===== config.mk =====
export PLATFORM = asap7
export DESIGN_NAME = multiplier_inverse_divider_flat
export DESIGN_NICKNAME = d
export VERILOG_FILES = /design/src/rtl/multiplier_inverse_divider_pkg.sv /design/src/rtl/multiplier_inverse_divider_if.sv /design/src/rtl/multiplier_inverse_divider_step.sv /design/src/rtl/multiplier_inverse_divider.sv /design/src/flat_wrapper.sv
export SDC_FILE = /design/constraint.sdc
export NUM_CORES = 1
export LEC_CHECK = 0
export ABC_AREA = 0
export BUFFER_PORTS_ARGS = -buffer_cell BUFx4_ASAP7_75t_R
export CAP_MARGIN = 15
export CORE_UTILIZATION = 45
export CORNER = WC
export CTS_BUF_LIST = BUFx8_ASAP7_75t_R
export CTS_CLUSTER_SIZE = 40
export DETAILED_ROUTE_END_ITERATION = 12
export PLACE_DENSITY = 0.78
export REMOVE_ABC_BUFFERS = 1
export SYNTH_ARGS = -nofsm -noshare
export SYNTH_HDL_FRONTEND = slang
export SYNTH_SLANG_ARGS = --single-unit

===== constraint.sdc =====
# times in ps, capacitances in fF
create_clock -name clk -period 380 [get_ports clk]
set_clock_uncertainty 5 [all_clocks]
set_input_delay 19 -clock clk [delete_from_list [all_inputs] [get_ports clk]]
set_output_delay 19 -clock clk [all_outputs]
set_load 3 [all_outputs]

===== src/rtl/multiplier_inverse_divider_pkg.sv =====
// Shared definitions for the restoring divider.
// Holds the FSM state encoding, the default operand widths and the
// step-counter width (enough bits to count N_W restoring steps).
package div_pkg;

  localparam int N_W_DEF = 4;
  localparam int D_W_DEF = 2;

  // Step-counter width for a given dividend width.
  function automatic int cnt_width(input int n_w);
    return $clog2(n_w + 1);
  endfunction

  localparam int STEP_CNT_W = $clog2(N_W_DEF + 1);

  typedef enum logic [1:0] {
    ST_IDLE = 2'd0,
    ST_BUSY = 2'd1,
    ST_DONE = 2'd2
  } state_t;

endpackage


===== src/rtl/multiplier_inverse_divider_if.sv =====
// Handshake bundle between a producer/consumer and the divider.
//   master : drives in_valid, dividend, divisor, out_ready
//   slave  : drives in_ready, out_valid, quotient, remainder, div_by_zero
interface multiplier_inverse_divider_if #(
  parameter int N_W = 4,
  parameter int D_W = 2
);
  logic           in_valid;
  logic           in_ready;
  logic [N_W-1:0] dividend;
  logic [D_W-1:0] divisor;
  logic           out_valid;
  logic           out_ready;
  logic [N_W-1:0] quotient;
  logic [D_W-1:0] remainder;
  logic           div_by_zero;

  modport master (
    output in_valid, dividend, divisor, out_ready,
    input  in_ready, out_valid, quotient, remainder, div_by_zero
  );

  modport slave (
    input  in_valid, dividend, divisor, out_ready,
    output in_ready, out_valid, quotient, remainder, div_by_zero
  );
endinterface


===== src/rtl/multiplier_inverse_divider_step.sv =====
// divider_step: one combinational restoring-division step.
//   partial_in  [D_W:0]   partial remainder before the step
//   next_bit              next dividend bit (MSB first)
//   divisor     [D_W-1:0] divisor
//   partial_out [D_W:0]   partial remainder after the step
//   q_bit                 quotient bit produced by this step
module divider_step #(
  parameter int D_W = 2
) (
  input  logic [D_W:0]   partial_in,
  input  logic           next_bit,
  input  logic [D_W-1:0] divisor,
  output logic [D_W:0]   partial_out,
  output logic           q_bit
);

  // Keep the shifted value one bit wider so no information is dropped
  // even if partial_in ever carried a set MSB.
  logic [D_W+1:0] shifted;
  logic [D_W:0]   trial;

  assign shifted = {partial_in, next_bit};
  // A non-negative trial difference is the same as shifted >= divisor.
  assign q_bit   = (shifted >= (D_W+2)'(divisor));
  assign trial   = (D_W+1)'(shifted - (D_W+2)'(divisor));

  assign partial_out = q_bit ? trial : shifted[D_W:0];

endmodule


===== src/rtl/multiplier_inverse_divider.sv =====
// Sequential restoring divider with valid/ready handshakes.
//   clk, rst_n : clock and asynchronous active-low reset
//   bus        : slave side of multiplier_inverse_divider_if
// One quotient bit per cycle, dividend MSB first; a zero divisor
// short-circuits to an all-ones quotient with div_by_zero set.
//
// state | meaning
// IDLE  | in_ready = 1, waiting for an operand pair
// BUSY  | running restoring steps (or resolving a zero divisor)
// DONE  | out_valid = 1, result held until out_ready
module multiplier_inverse_divider
  import div_pkg::*;
#(
  parameter int N_W = N_W_DEF,
  parameter int D_W = D_W_DEF
) (
  input logic                          clk,
  input logic                          rst_n,
  multiplier_inverse_divider_if.slave  bus
);

  localparam int CNT_W = cnt_width(N_W);

  state_t         state_q,     state_d;
  logic [N_W-1:0] dividend_q,  dividend_d;
  logic [D_W-1:0] divisor_q,   divisor_d;
  logic [D_W:0]   partial_q,   partial_d;
  logic [CNT_W-1:0] count_q,   count_d;
  logic [N_W-1:0] quotient_q,  quotient_d;
  logic [D_W-1:0] remainder_q, remainder_d;
  logic           dbz_q,       dbz_d;
  logic           in_ready_q,  in_ready_d;
  logic           out_valid_q, out_valid_d;

  logic [D_W:0]   step_partial;
  logic           step_q_bit;

  // Dividend register shifts left each step, so its MSB is always the
  // next bit to bring down.
  divider_step #(.D_W(D_W)) u_step (
    .partial_in  (partial_q),
    .next_bit    (dividend_q[N_W-1]),
    .divisor     (divisor_q),
    .partial_out (step_partial),
    .q_bit       (step_q_bit)
  );

  always_comb begin
    state_d     = state_q;
    dividend_d  = dividend_q;
    divisor_d   = divisor_q;
    partial_d   = partial_q;
    count_d     = count_q;
    quotient_d  = quotient_q;
    remainder_d = remainder_q;
    dbz_d       = dbz_q;

    case (state_q)
      ST_IDLE: begin
        if (bus.in_valid && in_ready_q) begin
          dividend_d  = bus.dividend;
          divisor_d   = bus.divisor;
          partial_d   = '0;
          count_d     = '0;
          quotient_d  = '0;
          remainder_d = '0;
          dbz_d       = 1'b0;
          state_d     = ST_BUSY;
        end
      end

      ST_BUSY: begin
        if (divisor_q == '0) begin
          quotient_d  = '1;
          remainder_d = '0;
          dbz_d       = 1'b1;
          state_d     = ST_DONE;
        end else begin
          partial_d  = step_partial;
          dividend_d = {dividend_q[N_W-2:0], 1'b0};
          quotient_d = {quotient_q[N_W-2:0], step_q_bit};
          count_d    = count_q + CNT_W'(1);
          if (count_q == CNT_W'(N_W - 1)) begin
            // After the last step the partial remainder fits in D_W bits.
            remainder_d = D_W'(step_partial);
            state_d     = ST_DONE;
          end
        end
      end

      ST_DONE: begin
        if (bus.out_ready) state_d = ST_IDLE;
      end

      default: state_d = ST_IDLE;
    endcase

    in_ready_d  = (state_d == ST_IDLE);
    out_valid_d = (state_d == ST_DONE);
  end

  always_ff @(posedge clk or negedge rst_n) begin
    if (!rst_n) begin
      state_q     <= ST_IDLE;
      dividend_q  <= '0;
      divisor_q   <= '0;
      partial_q   <= '0;
      count_q     <= '0;
      quotient_q  <= '0;
      remainder_q <= '0;
      dbz_q       <= 1'b0;
      in_ready_q  <= 1'b1;
      out_valid_q <= 1'b0;
    end else begin
      state_q     <= state_d;
      dividend_q  <= dividend_d;
      divisor_q   <= divisor_d;
      partial_q   <= partial_d;
      count_q     <= count_d;
      quotient_q  <= quotient_d;
      remainder_q <= remainder_d;
      dbz_q       <= dbz_d;
      in_ready_q  <= in_ready_d;
      out_valid_q <= out_valid_d;
    end
  end

  assign bus.in_ready    = in_ready_q;
  assign bus.out_valid   = out_valid_q;
  assign bus.quotient    = quotient_q;
  assign bus.remainder   = remainder_q;
  assign bus.div_by_zero = dbz_q;

endmodule


===== src/flat_wrapper.sv =====
// flat-port wrapper written by rule: the top's interface ports become plain ports
module multiplier_inverse_divider_flat import div_pkg::*;
#(
  parameter int N_W = N_W_DEF,
  parameter int D_W = D_W_DEF
)
  (clk, rst_n, bus_in_valid, bus_dividend, bus_divisor, bus_out_ready, bus_in_ready, bus_out_valid, bus_quotient, bus_remainder, bus_div_by_zero);
  multiplier_inverse_divider_if #(.N_W(N_W), .D_W(D_W)) bus_i ();
  input logic clk;
  input logic rst_n;
  input wire logic [$bits(bus_i.in_valid)-1:0] bus_in_valid;
  input wire logic [$bits(bus_i.dividend)-1:0] bus_dividend;
  input wire logic [$bits(bus_i.divisor)-1:0] bus_divisor;
  input wire logic [$bits(bus_i.out_ready)-1:0] bus_out_ready;
  output wire logic [$bits(bus_i.in_ready)-1:0] bus_in_ready;
  output wire logic [$bits(bus_i.out_valid)-1:0] bus_out_valid;
  output wire logic [$bits(bus_i.quotient)-1:0] bus_quotient;
  output wire logic [$bits(bus_i.remainder)-1:0] bus_remainder;
  output wire logic [$bits(bus_i.div_by_zero)-1:0] bus_div_by_zero;
  assign bus_i.in_valid = bus_in_valid;
  assign bus_i.dividend = bus_dividend;
  assign bus_i.divisor = bus_divisor;
  assign bus_i.out_ready = bus_out_ready;
  assign bus_in_ready = bus_i.in_ready;
  assign bus_out_valid = bus_i.out_valid;
  assign bus_quotient = bus_i.quotient;
  assign bus_remainder = bus_i.remainder;
  assign bus_div_by_zero = bus_i.div_by_zero;
  multiplier_inverse_divider #(.N_W(N_W), .D_W(D_W)) u_core (.clk(clk), .rst_n(rst_n), .bus(bus_i));
endmodule

# Yosys cells after proc, flatten, opt, wreduce, memory -nomap -nowiden

Index checks and enable logic that the tools add are counted.

Add/sub/neg operators: 2
Order comparisons: 1
Equal/unequal tests: 8
Multiplexer cells: 24
Reductions and logical operators: 10

Operators by type and width:

| cell                                                             | count |
|---|---|
| 4-bit two-way mux                                                | 4 |
| 4-bit case mux with 2 select lines                               | 2 |
| 2-bit two-way mux                                                | 7 |
| 3-bit two-way mux                                                | 4 |
| 3-bit case mux with 2 select lines                               | 2 |
| 3-bit AND reduction                                              | 3 |
| 2-bit logical NOT                                                | 3 |
| 2-bit case mux with 3 select lines                               | 1 |
| 2-bit == test (second input constant)                            | 2 |
| 4-bit by 2-bit greater-or-equal comparator with 1-bit output     | 1 |
| 2-bit by 1-bit != test with 1-bit output (second input constant) | 2 |
| 2-bit case mux with 2 select lines                               | 1 |
| 2-bit AND reduction                                              | 2 |
| 3-bit by 1-bit adder with 3-bit output (second input constant)   | 1 |
| 3-bit by 2-bit == test with 1-bit output (second input constant) | 1 |
| 3-bit by 1-bit != test with 1-bit output (second input constant) | 1 |
| 3-bit by 2-bit subtractor with 3-bit output                      | 1 |
| 2-bit by 1-bit == test with 1-bit output (second input constant) | 1 |
| 1-bit two-way mux                                                | 2 |
| 2-bit != test (second input constant)                            | 1 |
| 1-bit case mux with 2 select lines                               | 1 |
| 2-bit nonzero test                                               | 1 |
| 1-bit logical AND                                                | 1 |

Flip-flop bits (word level): 23
Bits of input ports: 10
Output and inout port bits: 9
Word-level logic and storage cells: 55

# Depth between registers and ports, before layout

Depth after elaboration: 5
Gate-level depth with buffers: 7
Gate-level depth less buffers: 7

# Modules after synthesis

Synthesis repeated with hierarchy kept, for this count alone.

Cell total of the unflattened synthesis: 129
Area total of the unflattened synthesis: 18.298 µm²

By module, submodules not included:

| module                     | times used | cells an instance | area each (µm²) | sequential area each (µm²) |
|---|---|---|---|---|
| multiplier_inverse_divider | 1          | 115               | 16.592          | 8.340 |
| divider_step               | 1          | 14                | 1.706           | 0.000 |

# Worst setup path after synthesis

OpenSTA, ideal clock, no wires.

Path type: flip-flop to flip-flop
From: register u_core.divisor_q[0]
To: register u_core.remainder_q[1] (netlist: u_core.bus.remainder[1])
Setup time: 40.2 ps
Data arrival time: 383.6 ps
Required time: 334.8 ps
Slack: -48.8 ps
Cell stages (with the launch flop): 8
Buffers on the path: 0
Clock period less this slack: 428.8 ps
Path through: DFFASRHQNx1 -> INVx1 -> NAND2x1 -> FAx1 -> AND3x1 -> NOR2x1 -> OR3x1 -> OAI22x1

Cells in the longest elaborated chain, start to end: 5
Elaborated cells between the ends (all ways): 9
Those cells by class: add/sub (1); order compare (1); eq/ne (1); mux (4); reduce/logical (2)

Ends and longest elaborated chain:

| element                                                                                                                     | line                                                                         | RTL |
|---|---|---|
| start, declared                                                                                                             | multiplier_inverse_divider.sv:26                                             | `logic [D_W-1:0] divisor_q, divisor_d;` |
| start signal, assigned                                                                                                      | multiplier_inverse_divider.sv:117                                            | `divisor_q <= divisor_d;` |
| 4-bit by 2-bit greater-or-equal comparator with 1-bit output or 3-bit by 2-bit subtractor with 3-bit output (tied branches) | multiplier_inverse_divider_step.sv:24, multiplier_inverse_divider_step.sv:25 |  |
| 3-bit two-way mux                                                                                                           | multiplier_inverse_divider_step.sv:27                                        | `assign partial_out = q_bit ? trial : shifted[D_W:0];` |
| 2-bit two-way mux                                                                                                           | multiplier_inverse_divider.sv:83                                             | `if (count_q == CNT_W'(N_W - 1)) begin` |
| 2-bit two-way mux                                                                                                           | multiplier_inverse_divider.sv:73                                             | `if (divisor_q == '0) begin` |
| 2-bit case mux with 2 select lines                                                                                          | multiplier_inverse_divider.sv:58                                             | `case (state_q)` |
| end signal, assigned                                                                                                        | multiplier_inverse_divider.sv:121                                            | `remainder_q <= remainder_d;` |
| end, declared                                                                                                               | multiplier_inverse_divider.sv:30                                             | `logic [D_W-1:0] remainder_q, remainder_d;` |

Several ways; a longest one is shown, not always the timed one. The select of a mux whose other input is x is not followed.
A chain may end at the register's enable or synchronous reset.

# Worst setup path after layout

Ends and elaborated chain as after synthesis.

==> qor_table.md <==
| Stage | Parameter | Value |
|---|---|---|
| synthesis | Area share of xor/xnor cells in the synthesized design | 0.955% |
| floorplanning | Die Span Y | 8.11 µm |
| synthesis | Post-synthesis compound-gate area fraction | 20.2% |
| final layout | Net count, final | 182 |
| clock tree | CTS tree | done |
| synthesis | Combinational family with the most area after synthesis | compound AO/OA/AOI/OAI gates |
| place | Sum of net half-perimeters after detailed placement | 229 µm |
| worst setup path | Data arrival, critical path | 416 ps |
| sta | Final Cycle Share | 102% |
| pwr | Leakage dissipation | 215 nW |
| synthesis | Synth area leaders | DFFASRHQNx1_ASAP7_75t_R (50%), AO21x1_ASAP7_75t_R (6.3%), INVx1_ASAP7_75t_R (5.2%) |
| pwr | Worst voltage drop across the vdd grid | 0.00457 V |
| route | Vias | 1210 |
| synthesis | Post-Syn Area per Cell | 0.144 µm² |
| floorplanning | Starting utilization of the core area | 46.8% |
| worst setup path | Dominant delay contributor by cell family on the critical path | simple AND/OR/NAND/NOR gates |
| worst setup path | Startpoint-to-endpoint class of the critical path | flop to flop |
| clock tree | Clock-pin slew reported for the worst setup and hold paths after clock tree synthesis | 23 ps |
| worst setup path | Crit-path max cell delay | 94 ps |
| worst hold path | Path category of the worst min-delay check | input port to flop |
| pwr | Overall Power | 320 µW |
| sta | RSZ-0062 raised after global routing | yes |
| run | Reported max-cap violation count | 0 |
| place | RePlAce Congestion | 0.463 |
| clock tree | Clock insertion delay at the later pin of the skew report | 64 ps |
| synthesis | Gate Count Post-Synth | 117 |
| final layout | Number of diodes | 0 |
| clock tree | Total number of H-tree levels | 1 |
| sta | Slew of the pin with the lowest slew margin | 150 ps |
| floorplanning | Chip Width | 8.11 µm |
| worst setup path | Top fanout value on the critical path | 4 |
| route | Number of remaining DRC errors | 0 |
| worst setup path | Library cell contributing the largest single delay on the critical path | DFFASRHQNx1_ASAP7_75t_R |
| synthesis | Yosys warning total | 1 |
| worst setup path | Critical path, cell by cell | INVx1 -> NAND2x1 -> FAx1 -> AND3x2 -> NOR2x1 -> OR3x1 -> OAI22x1 |
| final layout | Fraction of layout cells with a size suffix above 1 | 31.8% |
| sta | Minimum setup slack in the final design | -7.87 ps |
| sta | Worst hold slack | 16.4 ps |
| global routing | Combined global-route utilization of all metal layers | 6.05% |
| sta | Maximum operating frequency | 2580 MHz |
| route | Count of nets left with antenna violations after detail routing | 0 |
| sta | Tmin final | 388 ps |
| sta | Max-slew violation total from the final report | 0 |
| final layout | Area delta synth->final | 32.5% |
| sta | Final setup violation count | 2 |
| synthesis | Sequential share of the synthesized area | 49.7% |
| synthesis | Post-synthesis instance area | 16.8 µm² |
| clock tree | # clock sinks | 22 |
| floorplanning | Area of the core region | 35.9 µm² |
| worst setup path | Nature of the critical path endpoint | flop |
| clock tree | Root Driver | BUFx8_ASAP7_75t_R |
| outcome | Result of the run | complete, but fails checks |
| floorplanning | Number of top-level pins | 19 |
| route | Routed length per instance | 1.39 µm |
| route | Final wirelength | 298 µm |
| place | Input/output buffers | 18 |
| synthesis | Top cell type's share of synthesized area | 49.7% |
| global routing | Global-route wire length before repair | 514 µm |
| synthesis | Synth Register Bits | 22 |
| floorplanning | Total number of placement rows | 22 |
| synthesis | Netlist cell types | 27 |
| synthesis | Post-synthesis share of cell area spent on and, or, nand and nor gates | 19.3% |
| pwr | Power per cell area | 14400 nW/µm² |
| sta | Number of failing hold endpoints at the final stage | 0 |
| worst setup path | Worst Path Buf+Inv | 1 |
| worst setup path | Data required time of the worst path | 408 ps |
| synthesis | Library cell occupying the most area in the post-synthesis netlist | DFFASRHQNx1_ASAP7_75t_R |
| worst setup path | Worst Setup Start Kind | flop |
| floorplanning | DIE AREA | 65.8 µm² |
| route | Iteration-0 DRC count of the detailed router | 12 |
| global routing | Pin count of the biggest net entering global routing | 23 |
| global routing | Number of global-route vias before repair | 1193 |
| clock tree | Cts bufs inserted | 3 |
| outcome | Violated checks | setup timing |
| route | Average vias per placed instance | 5.65 |
| synthesis | Post-synthesis share of cell area spent on full adders, half adders and majority gates | 1.22% |
| global routing | Total gr overflow | 0 |
| sta | Worst slew slack as a fraction of its limit | 53.1% |
| clock tree | Maximum root-to-sink buffer count | 2 |
| route | Iteration count of the initial detailed-routing pass | 2 |
[routing by layer]
metal / wire [µm] / track usage [%]
M5: 11 / 2.62
M3: 150 / 12.6
M4: 27 / 1.56
M2: 108 / 12.8
M7: 0 / 0
M6: 0 / 0
[sequential cells by signal, indices dropped and copies added, names as in the netlist]
| register | count |
|---|---|
| u_core.bus.out_valid | 1 |
| u_core.bus.div_by_zero | 1 |
| u_core.bus.remainder | 2 |
| u_core.dividend_q | 4 |
| u_core.count_q | 3 |
| u_core.bus.in_ready | 1 |
| u_core.state_q | 1 |
| u_core.bus.quotient | 4 |
| u_core.divisor_q | 2 |
| u_core.partial_q | 3 |
[cell type report]
type,instances,area [µm²]
inverter,21,0.948
clock buffer,4,0.700
multi-input combinational,68,7.09
tie,22,0.962
sequential,22,8.34
timing repair buffer,33,2.93
fill,191,13.7
tap,44,1.28
[what timing repair did]
action	4_1_cts	5_1_grt
endpoints found under the hold margin	25	0
pin swaps	1	0
setup buffers	1	0
endpoints found under the setup margin	4	6
gates resized for setup	1	2
hold buffers	5	0
[kinds of logic after synthesis]
family	after synthesis
flip-flops	22
buffers and inverters	26
XOR/XNOR	1
AND/OR/NAND/NOR	35
AO/OA/AOI/OAI	31
adder cells (fa/ha/maj)	1
other	1
[synth_stat cells]
master,number
AO21x1_ASAP7_75t_R,12
OA211x2_ASAP7_75t_R,1
AND2x2_ASAP7_75t_R,4
AND4x1_ASAP7_75t_R,1
OAI22x1_ASAP7_75t_R,4
AND5x1_ASAP7_75t_R,1
NOR2x1_ASAP7_75t_R,5
INVx3_ASAP7_75t_R,1
AND3x1_ASAP7_75t_R,7
TIEHIx1_ASAP7_75t_R,1
INVx1_ASAP7_75t_R,20
OA21x2_ASAP7_75t_R,4
OR4x1_ASAP7_75t_R,1
BUFx2_ASAP7_75t_R,2
OA22x2_ASAP7_75t_R,1
XNOR2x2_ASAP7_75t_R,1
OR3x1_ASAP7_75t_R,6
AO221x1_ASAP7_75t_R,1
NAND2x1_ASAP7_75t_R,8
BUFx6f_ASAP7_75t_R,1
BUFx3_ASAP7_75t_R,2
DFFASRHQNx1_ASAP7_75t_R,22
FAx1_ASAP7_75t_R,1
AND2x4_ASAP7_75t_R,2
AO32x1_ASAP7_75t_R,2
OAI21x1_ASAP7_75t_R,5
AO22x1_ASAP7_75t_R,1
[path summary, 6_finish.rpt]
| kind | from | endpoint | slack, ps | depth (start not counted) |
|---|---|---|---|---|
| min reg2reg | u_core.bus.quotient[3] | u_core.bus.quotient[3] | 76 | 1 |
| min in group asynchronous | rst_n | u_core.partial_q[1] | 26 | 3 |
| min | bus_out_ready | u_core.bus.out_valid | 16 | 4 |
| max reg2reg | u_core.divisor_q[0] | u_core.bus.remainder[1] | -8 | 7 |
| max | u_core.divisor_q[0] | u_core.bus.remainder[1] | -8 | 7 |
| max in group asynchronous | rst_n | u_core.bus.in_ready | 269 | 3 |
[layout by cell type (no fill, tap or decap), drive strengths merged]
master     Yosys  routed
BUF            5      37
DFFASRHQN     22      22
TIEHI          1      22
INV           21      21
AO21          12      12
NAND2          8       8
AND3           7       7
OR3            6       6
AND2           6       6
NOR2           5       5
OAI21          5       5
OA21           4       4
OAI22          4       4
AO32           2       2
AND4           1       1
OR4            1       1
AO22           1       1
OA211          1       1
XNOR2          1       1
OA22           1       1
AND5           1       1
AO221          1       1
FA             1       1
[worst reg2reg max path, stage delays in order, from the launching register on]
cell	delay, ps
DFFASRHQNx1_ASAP7_75t_R	94
INVx1_ASAP7_75t_R	30
NAND2x1_ASAP7_75t_R	24
FAx1_ASAP7_75t_R	43
AND3x2_ASAP7_75t_R	62
NOR2x1_ASAP7_75t_R	19
OR3x1_ASAP7_75t_R	57
OAI22x1_ASAP7_75t_R	23
[per-stage QoR]
step	setup WS (ps)	instances	util (%)	TNS, ps	area, µm²
global placement	-7.35	204	58.5	-7.35	21.0
floorplan	-49.0	133	-	-170	17.2
detailed placement	-15.9	204	58.5	-31.4	21.0
CTS	-4.91	214	61.7	-4.91	22.2
finish	-7.87	214	61.9	-8.78	22.2
global route	-25.4	214	61.9	-54.1	22.2
[power breakdown]
group          internal [mW]  leakage, nW  switching (mW)
clock network         0.0279         13.2          0.0165
logic                 0.0878          153          0.0856
registers             0.0834         49.0          0.0185
total                  0.199          215           0.121
(Power assumes the default switching activity.)
